==> config.mk <==
export PLATFORM = asap7
export DESIGN_NAME = tdm_demux16
export DESIGN_NICKNAME = d
export VERILOG_FILES = /design/src/rtl/tdm_demux16_pkg.sv /design/src/rtl/tdm_demux16_demux1x16.sv /design/src/rtl/tdm_demux16.sv
export SDC_FILE = /design/constraint.sdc
export NUM_CORES = 1
export LEC_CHECK = 0
export BUFFER_PORTS_ARGS = -buffer_cell BUFx3_ASAP7_75t_R
export CORE_MARGIN = 1
export CORE_UTILIZATION = 62
export CORNER = TC
export DETAILED_ROUTE_END_ITERATION = 8
export PLACE_DENSITY = 0.94
export SYNTH_ARGS = -nofsm -noshare
export SYNTH_HDL_FRONTEND = slang
export SYNTH_SLANG_ARGS = --single-unit
==> constraint.sdc <==
# times in ps, capacitances in fF
create_clock -name clk -period 379 [get_ports clk]
set_input_delay 75.8 -clock clk [delete_from_list [all_inputs] [get_ports clk]]
set_output_delay 75.8 -clock clk [all_outputs]
set_load 2 [all_outputs]
==> src/rtl/tdm_demux16_pkg.sv <==
// Shared TDM frame constants, also used by the 16:1 mux blocks that produce the serial stream.
// Holds the slot count, slot index width and lock-state encodings.
package tdm_demux16_pkg;
   localparam int N_CH  = 16;
   localparam int SEL_W = 4;

   localparam logic [0:0] ST_UNLOCKED = 1'b0;
   localparam logic [0:0] ST_LOCKED   = 1'b1;
endpackage

==> src/rtl/tdm_demux16_demux1x16.sv <==
// Slot decoder: turns a slot index plus enable into a one-hot shadow write enable.
// Purely combinational, zero latency; there is no backpressure.
module demux1x16 #(
   parameter int N_CH  = tdm_demux16_pkg::N_CH,
   parameter int SEL_W = tdm_demux16_pkg::SEL_W
) (
   input  logic [SEL_W-1:0] sel,
   input  logic             en,
   output logic [N_CH-1:0]  we
);

   always_comb begin
      we = '0;
      if (en) we[sel] = 1'b1;
   end

endmodule

==> src/rtl/tdm_demux16.sv <==
// Serial TDM to parallel frame demultiplexer with sync-based frame lock.
// A frame appears on out_data one cycle after its last slot is sampled; the block cannot stall its input.
module tdm_demux16 #(
   parameter int N_CH  = tdm_demux16_pkg::N_CH,
   parameter int SEL_W = tdm_demux16_pkg::SEL_W
) (
   input  logic             clk,
   input  logic             rst,
   input  logic             in_bit,
   input  logic             in_valid,
   input  logic             in_sync,
   output logic [N_CH-1:0]  out_data,
   output logic             out_valid,
   output logic [SEL_W-1:0] slot,
   output logic             locked,
   output logic             sync_err
);
   import tdm_demux16_pkg::*;

   logic [0:0]       state;
   logic [N_CH-1:0]  shadow;
   logic [N_CH-1:0]  we;
   logic [SEL_W-1:0] wr_sel;
   logic             wr_en;
   logic             resync;
   logic             frame_end;

   assign locked = (state == ST_LOCKED);

   // A sync beat always lands in slot 0, whatever the counter says.
   assign wr_en     = in_valid & (locked | in_sync);
   assign wr_sel    = in_sync ? '0 : slot;
   assign resync    = in_valid & in_sync & locked & (slot != '0);
   assign frame_end = in_valid & locked & ~in_sync & (slot == SEL_W'(N_CH - 1));

   demux1x16 #(
      .N_CH  (N_CH),
      .SEL_W (SEL_W)
   ) u_demux (
      .sel (wr_sel),
      .en  (wr_en),
      .we  (we)
   );

   always_ff @(posedge clk) begin
      if (rst) begin
         state     <= ST_UNLOCKED;
         slot      <= '0;
         shadow    <= '0;
         out_data  <= '0;
         out_valid <= 1'b0;
         sync_err  <= 1'b0;
      end else begin
         out_valid <= frame_end;
         sync_err  <= resync;
         if (wr_en) begin
            // A mid-frame sync drops every bit gathered so far.
            for (int i = 0; i < N_CH; i++) begin
               if (we[i])       shadow[i] <= in_bit;
               else if (resync) shadow[i] <= 1'b0;
            end
            state <= ST_LOCKED;
            if (in_sync)        slot <= SEL_W'(1);
            else if (frame_end) slot <= '0;
            else                slot <= slot + SEL_W'(1);
         end
         if (frame_end) out_data <= {in_bit, shadow[N_CH-2:0]};
      end
   end

endmodule

==> Yosys cells after proc, flatten, opt, wreduce, memory -nomap -nowiden <==
Index checks and enable logic that the tools add are counted.
{ "totals": {"reg_bits": 38, "inputBits": 5} }
{ "classes": {"n_addsub": 1, "order_cmp": 2, "eq_ne": 1, "muxes": 22, "bitwise_logic": 9, "reduce_logical": 32} }
{ "op_table": {"columns": ["cell", "n"], "rows": [
  ["2-bit AND reduction", 15],
  ["2-bit nonzero test", 15],
  ["1-bit two-way mux", 17],
  ["15-bit two-way mux", 1],
  ["4-bit two-way mux", 3],
  ["1-bit AND", 7],
  ["4-bit by 5-bit < comparator with 1-bit output, second input constant", 1],
  ["4-bit by 1-bit adder with 4-bit output, second input constant", 1],
  ["1-bit demux with 4-bit select", 1],
  ["4-bit == test, second input constant", 1],
  ["4-bit by 1-bit greater-or-equal comparator with 1-bit output, second input constant", 1],
  ["4-bit nonzero test", 1],
  ["1-bit logical AND", 1],
  ["1-bit inverter", 1],
  ["1-bit OR", 1]
]} }

==> Longest topological paths before layout <==
Gate-level depths: netlist of the first run.
{ "logic_depth": {"depth_word": 8, "mapped_depth": 7, "mapped_depth_nobuf": 4} }

==> By module <==
From an unflattened synthesis of the first run, not the netlist that was laid out.
{ "hier_totals": {"cells_unflattened": 222, "area_unflattened_um2": 27.425} }
{ "modules_own_cells": {"columns": ["mod", "n_inst", "cells_each", "area_per_inst_um2"], "rows": [
  ["tdm_demux16", 1, 197, 24.713],
  ["demux1x16", 1, 25, 2.712]
]} }

==> Worst setup path after synthesis of the first run <==
Ideal clock, no wire load.
{ "synth_timing": {"path_kind": "input-to-reg", "startpoint": "in rst", "endpoint": "reg shadow[13]", "setup_time_ps": 19.8, "arrival_ps": 247.3, "setup_slack_ps": 111.8, "cell_stages": 5, "path_buffers": 1, "path_cell_list": "BUFx2 -> INVx1 -> AND2x2 -> AND5x1 -> AO31x2"} }
{ "synth_rtl": {"columns": ["item", "line", "source"], "rows": [
  ["start: declaration", "tdm_demux16.sv:8", "input logic rst,"],
  ["end signal: indexed assignment", "tdm_demux16.sv:59", "if (we[i]) shadow[i] <= in_bit;"],
  ["end: declaration", "tdm_demux16.sv:21", "logic [N_CH-1:0] shadow;"]
]} }

==> Final worst setup path of the first run <==
{ "layout_timing": {"startpoint": "reg slot[1]", "endpoint": "out slot[1]"} }
{ "layout_rtl": {"columns": ["item", "line", "source"], "rows": [
  ["start: declaration", "tdm_demux16.sv:14", "output logic [SEL_W-1:0] slot,"],
  ["start signal: assignment", "tdm_demux16.sv:65", "else slot <= slot + SEL_W'(1);"]
]} }
No word-level cell between the ends.

==> run_results.csv, run 1 <==
group,metric,value,unit
timing,fin_crit,301,ps
placed_design,hpwl,324,um
clock_network,clk_path_buf_depth,2,
worst_setup_path,end_kind,"output port",
die,initial_core_util,63.7,%
timing,max_freq,3330,MHz
detailed_routing,top_layer,"M5",
worst_setup_path,required,303,ps
die,core-area,42.3,um2
yosys,synth_area,27.0,um2
clock_network,tritoncts,"done",
timing,setup_violations,0,
global_routing,grt-ovfl-total,0,
power,pwr_density_cell,6710,nW/um2
clock_network,cts_inserted_buffers,5,
layout,multi_input_area,12.5,um2
placed_design,place.gp.congestion,0.519,
job,drv_cap,0,
timing,hold_viol,0,
layout,mostFrequentLayoutCells,"INVx1 (41), DFFHQNx1 (38), BUFx3 (31), OA211x2 (23), NOR2x1 (20)",
power,power.leakage,29.6,nW
detailed_routing,route.layer.m2.wl,165,um
yosys,synth_area_per_cell,0.126,um2
timing,whs,39.8,ps
yosys,yosysSeqAreaShare,41.1,%
worst_setup_path,critPathLaunchType,"flop",
global_routing,grt_pass1_vias,1738,
hold_path,hold_path_class,"in2reg",
clock_network,cts_resized,0,
placed_design,port_buffers,27,
global_routing,grt_pass1_wl,752,um
yosys,yosys.cell_types.count,27,
layout,drive_gt1_share,33.1,%
detailed_routing,route.m4.wl,47,um
clock_network,htreeDepth,2,
worst_setup_path,worstPathMaxFanout,11,
die,fp.dieW,8.59,um
clock_network,clk_root_buffer_cell,"BUFx2",
detailed_routing,vias,1896,
layout,final_util,71.5,%
die,ios,28,
timing,skew,4.95,ps
timing,finalCritPeriodShare,79.4,%
detailed_routing,drtIter0Drc,42,
die,die_height,8.59,um
clock_network,cts_num_sinks,38,
detailed_routing,drcViolationCount,0,
outcome,status,"finished clean",
detailed_routing,via_per_inst,6.61,
timing,finalMaxSlewViolations,0,
detailed_routing,ant_nets,0,
timing,slew_headroom,68.6,%
global_routing,grt_usage,7.72,%
clock_network,insertion_delay,53,ps
placed_design,dpl_cell_area,29.5,um2
timing,tightest_slew,101,ps
die,dieArea,73.9,um2
power,vdd_drop_max,1440,uV
worst_setup_path,cp.arrival,225,ps
layout,nNetsFinal,243,
layout,fin_area,30.3,um2
layout,layout_commonest_cell,"INVx1",
detailed_routing,drtPass1Iterations,4,
clock_network,post-cts-setup-buffer-count,0,
clock_network,path_clk_slew,35,ps
yosys,yosysWarnings,1,
layout,area_growth,12.3,%
yosys,syn-num-nets,219,
clock_network,cts_hold_buf,0,
power,p_total,0.203,mW
timing,grt_setup_unrepaired,"false",
layout,register_area,11.1,um2
layout,diodes,0,
worst_setup_path,path_class,"reg2out",
timing,tns,0,ps
layout,fillers,225,
die,rows,24,
yosys,synth-seq-cells,38,
detailed_routing,dr_wl_m3,225,um
yosys,syn_inst,214,
detailed_routing,routed_wirelength,449,um
global_routing,grt_max_degree,34,
detailed_routing,post_drt_wl_per_cell,1.56,um
sequential cells by signal (all words and copies together), names as in the netlist:
name	cells
locked	1
out_data	16
out_valid	1
shadow	15
slot	4
sync_err	1
layer usage:
layer | vias to the layer above | track usage, %
M4 | 19 | 2.85
M6 | 0 | 0
M3 | 109 | 15.3
M2 | 995 | 16.8
M7 | - | 0
M5 | 0 | 2.41
M1 | 773 | -
cell families after synthesis:
| kind of cell | Yosys count | synth area share, % |
|---|---|---|
| buffers and inverters | 55 | 12.4 |
| flip-flops | 38 | 41.1 |
| AND/OR/NAND/NOR | 73 | 25.4 |
| AO/OA/AOI/OAI | 48 | 21.1 |
worst paths after layout:
| path | endpoint | cells after the start | startpoint | slack (ps) |
|---|---|---|---|---|
| setup / recovery | slot[1] | 2 | slot[1]$_SDFFE_PP0P_ | 78 |
| setup reg to reg | shadow[3]$_SDFFE_PP0P_ | 4 | slot[1]$_SDFFE_PP0P_ | 108 |
| hold / removal | slot[1]$_SDFFE_PP0P_ | 2 | rst | 40 |
| hold reg to reg | shadow[13]$_SDFFE_PP0P_ | 2 | shadow[13]$_SDFFE_PP0P_ | 64 |
critical path, cell delays in order, from the launching register on:
cell      delay, ps
DFFHQNx1         89
INVx1            48
BUFx3            33
Yosys cell counts:
cell	number	area share (%)
INVx1	41	6.7
DFFHQNx1	38	41
OA211x2	23	10
NOR2x1	20	6.5
NAND2x1	19	6.2
BUFx2	8	2.2
AO21x1	7	2.3
AO32x1	7	3.0
AND2x2	6	1.9
AND3x1	5	1.6
AND4x1	4	1.5
AND5x1	4	1.7
BUFx6f	4	2.2
OA21x2	4	1.5
OR4x1	4	1.5
OR3x1	3	0.97
OR5x1	3	1.3
AND4x2	2	0.87
AO31x2	2	1.7
AOI21x1	2	0.87
OAI21x1	2	0.87
AO211x2	1	0.87
BUFx12f	1	0.97
BUFx4f	1	0.43
NAND3x1	1	0.59
OR2x2	1	0.32
OR3x2	1	0.38
power by group:
group | internal [mW] | switching (mW)
Clock | 0.0318 | 0.0378
Sequential | 0.119 | 0.00157
Combinational | 0.00475 | 0.00858
Total | 0.155 | 0.0480
cell type report:
| type | count | area share (%) |
|---|---|---|
| Multi-Input combinational cell | 121 | 41.4 |
| Sequential cell | 38 | 36.6 |
| Timing Repair Buffer | 31 | 8.96 |
| Inverter | 41 | 5.92 |
| Tap cell | 48 | 4.62 |
| Clock buffer | 8 | 2.50 |
through the flow:
step	instances	setup slack [ps]
5_1_grt	287	71.5
3_3_place_gp	279	62.4
2_1_floorplan	214	112
6_report	287	78.3
3_5_place_dp	279	57.9
4_1_cts	287	81.3
No activity file was read; power rests on OpenSTA's default activity.
==> run 2, diff against run 1 <==
--- a/config.mk
+++ b/config.mk
@@ -7,10 +7,10 @@
 export LEC_CHECK = 0
 export BUFFER_PORTS_ARGS = -buffer_cell BUFx3_ASAP7_75t_R
 export CORE_MARGIN = 1
-export CORE_UTILIZATION = 62
+export CORE_UTILIZATION = 52
 export CORNER = TC
 export DETAILED_ROUTE_END_ITERATION = 8
-export PLACE_DENSITY = 0.94
+export PLACE_DENSITY = 0.85
 export SYNTH_ARGS = -nofsm -noshare
 export SYNTH_HDL_FRONTEND = slang
 export SYNTH_SLANG_ARGS = --single-unit
==> constraint.sdc (replaced) <==
# times in ps, capacitances in fF
create_clock -name clk -period 240 [get_ports clk]
set_input_delay 48 -clock clk [delete_from_list [all_inputs] [get_ports clk]]
set_output_delay 48 -clock clk [all_outputs]
set_load 2 [all_outputs]
==> run_results.csv, run 2 (synthesis gave the netlist of run 1 again) <==
group,metric,value,unit
worst_setup_path,rrSetupSlack,-5,ps
worst_setup_path,cpMaxStageDelayCell,"DFFHQNx1",
timing,skew,5.16,ps
die,initial_core_util,53.9,%
outcome,violations,"negative setup slack",
global_routing,grt_pass1_vias,1817,
timing,hold_viol,0,
layout,diodes,0,
clock_network,path_clk_slew,34,ps
die,die_height,9.20,um
timing,grt_setup_unrepaired,"true",
placed_design,hpwl,329,um
worst_setup_path,worstPathMaxFanout,33,
detailed_routing,vias,1999,
die,core-area,50.0,um2
timing,tightest_slew,60.9,ps
timing,finalMaxSlewViolations,0,
worst_setup_path,required,280,ps
timing,tns,-17.7,ps
die,rows,26,
die,dieArea,84.6,um2
worst_setup_path,critPathLaunchType,"flop",
worst_setup_path,cp.arrival,284,ps
worst_setup_path,end_kind,"flop",
layout,drive_gt1_share,42.9,%
clock_network,cts_inserted_buffers,5,
layout,fillers,268,
hold_path,hold_path_class,"in2reg",
placed_design,place.gp.congestion,0.513,
worst_setup_path,worst-path-buf-inv,1,
worst_setup_path,cp_cell_sequence,"OR3x2 -> OR5x1 -> BUFx10 -> NAND2x1 -> OA211x2",
detailed_routing,drtPass1Iterations,3,
global_routing,grt-ovfl-total,0,
layout,largest_register,"out_data",
power,p_total,0.335,mW
detailed_routing,routed_wirelength,481,um
timing,finalCritPeriodShare,102,%
placed_design,dp_slack,-7.66,ps
die,fp.dieW,9.20,um
timing,setup_violations,7,
timing,worst_slack,-4.59,ps
layout,largest_reg_flops,16,
timing,max_freq,4090,MHz
placed_design,port_buffers,27,
detailed_routing,drtIter0Drc,48,
clock_network,cts_hold_buf,0,
timing,slew_headroom,81.0,%
layout,nNetsFinal,273,
clock_network,insertion_delay,53,ps
clock_network,clk_root_buffer_cell,"BUFx2",
clock_network,clk_path_buf_depth,2,
global_routing,grt_pass1_wl,772,um
power,pwr_density_cell,9930,nW/um2
detailed_routing,ant_nets,0,
die,ios,28,
global_routing,grt_usage,7.01,%
detailed_routing,post_drt_wl_per_cell,1.50,um
worst_setup_path,crit_family,"simple AND/OR/NAND/NOR gates",
layout,layout_commonest_cell,"BUFx3",
worst_setup_path,path_class,"reg2reg",
timing,fin_crit,245,ps
power,vdd_drop_max,2660,uV
clock_network,htreeDepth,2,
detailed_routing,via_per_inst,6.25,
detailed_routing,drcViolationCount,0,
layout,final_util,67.4,%
clock_network,cts_num_sinks,38,
global_routing,grt_max_degree,34,
layout,area_growth,25.2,%
layout,mostFrequentLayoutCells,"BUFx3 (54), DFFHQNx1 (38), INVx1 (37), OA211x2 (23), NOR2x1 (20)",
outcome,status,"finished, violations left",
layout,top_regs,"out_data: 16 flops, shadow: 15 flops, slot: 4 flops",
clock_network,tritoncts,"done",
worst_setup_path,worst_path_largest_cell_delay,59,ps
job,drv_cap,0,
power,power.leakage,36.5,nW
run 2: cell types whose count changed in the layout (fill, tap and decap cells not counted), sizes merged:
cell	change
BUF	+29
run 2: final timing paths:
kind / cells past startpoint / end / startpoint
min reg2reg: 2 / shadow[13]$_SDFFE_PP0P_ / shadow[13]$_SDFFE_PP0P_
min: 2 / shadow[3]$_SDFFE_PP0P_ / in_bit
max reg2reg: 5 / out_data[12]$_SDFFE_PP0P_ / slot[3]$_SDFFE_PP0P_
max: 5 / out_data[12]$_SDFFE_PP0P_ / slot[3]$_SDFFE_PP0P_
run 2: area by class of cell:
type                       count  area [um2]  share of cell area, %
inverter                      41        1.91                   5.66
timing repair buffer          61        5.77                   17.1
sequential                    38        11.1                   32.8
multi-input combinational    121        12.7                   37.6
clock buffer                   7       0.773                   2.29
tap                           52        1.52                   4.49
run 2: where the power goes:
group          leakage [nW]  switching, mW  total [mW]  internal [mW]
Combinational          27.2         0.0169      0.0317         0.0148
Clock                 0.955         0.0586       0.115         0.0561
Sequential             8.33        0.00127       0.189          0.187
Total                  36.5         0.0768       0.335          0.258
run 2: routing by layer:
| metal | routed length [um] | up-vias | part of all wire (%) | global-route usage (%) |
|---|---|---|---|---|
| M5 | 17 | 0 | 3.5 | 2.88 |
| M1 | - | 832 | - | - |
| M7 | 0 | - | 0 | 0 |
| M2 | 196 | 1042 | 41 | 15.5 |
| M6 | 0 | 0 | 0 | 0 |
| M4 | 35 | 19 | 7.3 | 2.19 |
| M3 | 232 | 106 | 48 | 13.6 |
run 2: through the flow:
step                instances  hold WS, ps  instance area, um2
floorplan                 214         58.4                27.0
global placement          302         64.3                31.5
detailed placement        302         65.0                31.5
CTS                       313         18.3                32.8
global route              320         16.8                33.7
finish                    320         19.8                33.7
run 2: timing repair:
item / in CTS / in global routing
gates resized for setup: 9 / 13
setup endpoints to repair: 12 / 25
pin swaps: 0 / 3
setup buffers: 4 / 7
run 2: worst register-to-register path: stages, from the launching register on:
cell and delay [ps]:
DFFHQNx1 59, OR3x2 39, OR5x1 42, BUFx10 32, NAND2x1 32, OA211x2 29
==> run 3, diff against run 2 <==
--- a/config.mk
+++ b/config.mk
@@ -5,12 +5,15 @@
 export SDC_FILE = /design/constraint.sdc
 export NUM_CORES = 1
 export LEC_CHECK = 0
+export ABC_AREA = 1
 export BUFFER_PORTS_ARGS = -buffer_cell BUFx3_ASAP7_75t_R
 export CORE_MARGIN = 1
-export CORE_UTILIZATION = 52
+export CORE_UTILIZATION = 53
 export CORNER = TC
+export CTS_CLUSTER_SIZE = 12
 export DETAILED_ROUTE_END_ITERATION = 8
-export PLACE_DENSITY = 0.85
+export PLACE_DENSITY = 0.86
+export SETUP_SLACK_MARGIN = 5.0
 export SYNTH_ARGS = -nofsm -noshare
 export SYNTH_HDL_FRONTEND = slang
 export SYNTH_SLANG_ARGS = --single-unit
==> run_results.csv, run 3 <==
group,metric,value,unit
hold_path,hold_depth,3,
timing,max_freq,4410,MHz
timing,tightest_slew,96.0,ps
global_routing,grt_pass1_vias,1989,
worst_setup_path,rrSetupSlack,13,ps
die,dieArea,93.6,um2
detailed_routing,ant_nets,0,
die,core-area,57.6,um2
detailed_routing,route.layer.m2.wl,197,um
yosys,synthArstFlopShare,0,%
layout,area_growth,17.5,%
yosys,yosys-top-cells-area,"DFFHQNx1 (35%), NOR2x1 (11%), AOI21x1 (8.6%)",
worst_setup_path,end_kind,"flop",
layout,final_util,63.8,%
yosys,synth_top_cell_area_share,35.5,%
clock_network,cts_inserted_buffers,5,
die,initial_core_util,54.3,%
worst_setup_path,required,281,ps
detailed_routing,post_drt_wl_per_cell,1.43,um
timing,whs,18.0,ps
layout,drive_gt1_share,26.9,%
power,power_frac_comb,14.4,%
layout,layoutNonFillerInstCount,350,
die,rows,28,
detailed_routing,route.m4.wl,44,um
worst_setup_path,path_class,"reg2reg",
worst_setup_path,cp_cell_sequence,"INVx4 -> OAI21x1 -> BUFx6f -> NOR3x1 -> AND2x2 -> NOR2x1",
clock_network,insertion_delay,54,ps
yosys,netlist_top_cells_count,"NOR2x1 (41), DFFHQNx1 (38), INVx1 (34)",
power,p_total,0.335,mW
yosys,yosysSeqAreaShare,35.5,%
detailed_routing,drtPass1Iterations,2,
die,fp.dieW,9.68,um
die,ios,28,
worst_setup_path,r2r.worst_path.cells,6,
worst_setup_path,worstPathMaxFanout,6,
detailed_routing,routed_wirelength,501,um
worst_setup_path,cpMaxStageDelayCell,"DFFHQNx2",
yosys,yosys.area.top_type,"DFFHQNx1",
clock_network,htreeDepth,2,
timing,grt_setup_unrepaired,"false",
job,drv_cap,0,
yosys,syn_inst,254,
worst_setup_path,worst_path_largest_cell_delay,76,ps
layout,multi_input_area,17.0,um2
detailed_routing,dr_wl_m3,247,um
clock_network,clk_path_buf_depth,2,
detailed_routing,drcViolationCount,0,
layout,top_regs,"out_data: 16 flops, shadow: 15 flops, slot: 4 flops",
timing,setup_violations,0,
global_routing,grt_max_degree,22,
worst_setup_path,critPathLaunchType,"flop",
clock_network,cts_num_sinks,38,
hold_path,hold_path_class,"in2reg",
clock_network,clk_root_buffer_cell,"BUFx2",
power,swShare,29.3,%
layout,diodes,0,
yosys,ys.flop_type,"DFFHQNx1",
worst_setup_path,endpoint,"shadow[5]$_SDFFE_PP0P_",
layout,layout_commonest_cell,"NOR2x1",
worst_setup_path,crit_path_start,"locked$_SDFFE_PP0P_",
timing,skew,4.87,ps
power,internal-power,0.237,mW
power,seq_power_share,57.0,%
layout,nNetsFinal,298,
placed_design,place.gp.congestion,0.499,
timing,hold_viol,0,
power,p_sw,0.0982,mW
yosys,yosysWarnings,1,
detailed_routing,drtIter0Drc,29,
clock_network,path_clk_slew,35,ps
placed_design,port_buffers,27,
global_routing,grt_usage,7.30,%
layout,largest_reg_flops,16,
power,clkPwrFrac,28.5,%
placed_design,dp.cells,336,
detailed_routing,via_per_inst,5.81,
power,power.leakage,34.8,nW
yosys,syn-num-nets,259,
timing,finalMaxSlewViolations,0,
power,vdd_drop_max,2530,uV
global_routing,grt-ovfl-total,0,
power,pwr_density_cell,9130,nW/um2
placed_design,hpwl,380,um
timing,fin_crit,227,ps
yosys,synth_area_per_cell,0.123,um2
worst_setup_path,cp.arrival,268,ps
yosys,synth_area,31.2,um2
clock_network,cts_hold_buf,0,
clock_network,tritoncts,"done",
layout,register_area,11.1,um2
die,die_height,9.68,um
yosys,synth-seq-cells,38,
layout,fillers,316,
global_routing,grt_pass1_wl,865,um
layout,mostFrequentLayoutCells,"NOR2x1 (41), BUFx3 (40), INVx1 (34), DFFHQNx1 (34), AOI21x1 (23)",
timing,slew_headroom,70.0,%
yosys,yosysMostFrequentCell,"NOR2x1",
timing,finalCritPeriodShare,94.5,%
worst_setup_path,worstReg2RegEnd,"shadow[5]$_SDFFE_PP0P_",
detailed_routing,vias,2035,
layout,largest_register,"out_data",
outcome,status,"finished clean",
timing,tns,0,ps
worst_setup_path,r2r_start,"locked$_SDFFE_PP0P_",
yosys,yosys.cell_types.count,25,
run 3: stage by stage:
step / worst slack, ps / instance area [um2]
6_report: 13.2 / 36.7
5_1_grt: 5.24 / 36.7
4_1_cts: 6.80 / 36.3
3_5_place_dp: 10.9 / 35.4
3_3_place_gp: 12.6 / 35.4
2_1_floorplan: -5.99 / 31.3
run 3: metal layers:
metal / part of all wire (%) / global-route usage (%)
M7: 0 / 0
M6: 0 / 0
M5: 2.4 / 1.97
M4: 8.8 / 2.97
M3: 49 / 15.0
M2: 39 / 15.5
run 3: repair_timing:
action / in CTS / in global routing
setup buffers: 2 / 4
gates cloned: 0 / 0
setup endpoints to repair: 2 / 12
gates resized for setup: 2 / 1
pin swaps: 0 / 2
run 3: layout make-up:
type	count	share of cell area (%)
Inverter	39	5.13
Multi-Input combinational cell	163	46.4
Clock inverter	2	0.397
Tap cell	56	4.45
Sequential cell	38	30.4
Clock buffer	6	1.31
Timing Repair Buffer	46	11.9
run 3: critical path, delay by kind of cell (launching register included):
family / cells / cell delay (ps)
AOI/OAI and AO/OA: 1 / 35
buffers and inverters: 2 / 46
and+or+nand+nor: 3 / 56
DFF: 1 / 76
run 3: power groups by stage:
stage	combinational [mW]	clock (mW)	sequential, mW
after floorplan	0.0382	0	0.198
final	0.0483	0.0957	0.191
after global routing	0.0504	0.103	0.191
after detailed placement	0.0468	0	0.200
after global placement	0.0463	0	0.200
after CTS	0.0472	0.0969	0.191
run 3: logic make-up (layout without fill, tap and decap cells):
logic type             after synthesis  after routing  share of synthesized area, %
AOI/OAI and AO/OA                   59             59                          20.4
and+or+nand+nor                    104            104                          34.0
buffers and inverters               53             93                          10.1
DFF                                 38             38                          35.5
run 3: worst min path at each step:
stage | startpoint | end | slack [ps]
after floorplan | out_data[15]$_SDFFE_PP0P_ | out_data[15]$_SDFFE_PP0P_ | 51
after global placement | out_data[15]$_SDFFE_PP0P_ | out_data[15]$_SDFFE_PP0P_ | 54
after detailed placement | out_data[15]$_SDFFE_PP0P_ | out_data[15]$_SDFFE_PP0P_ | 56
after CTS | rst | locked$_SDFFE_PP0P_ | 18
after global routing | rst | locked$_SDFFE_PP0P_ | 16
final | rst | locked$_SDFFE_PP0P_ | 18
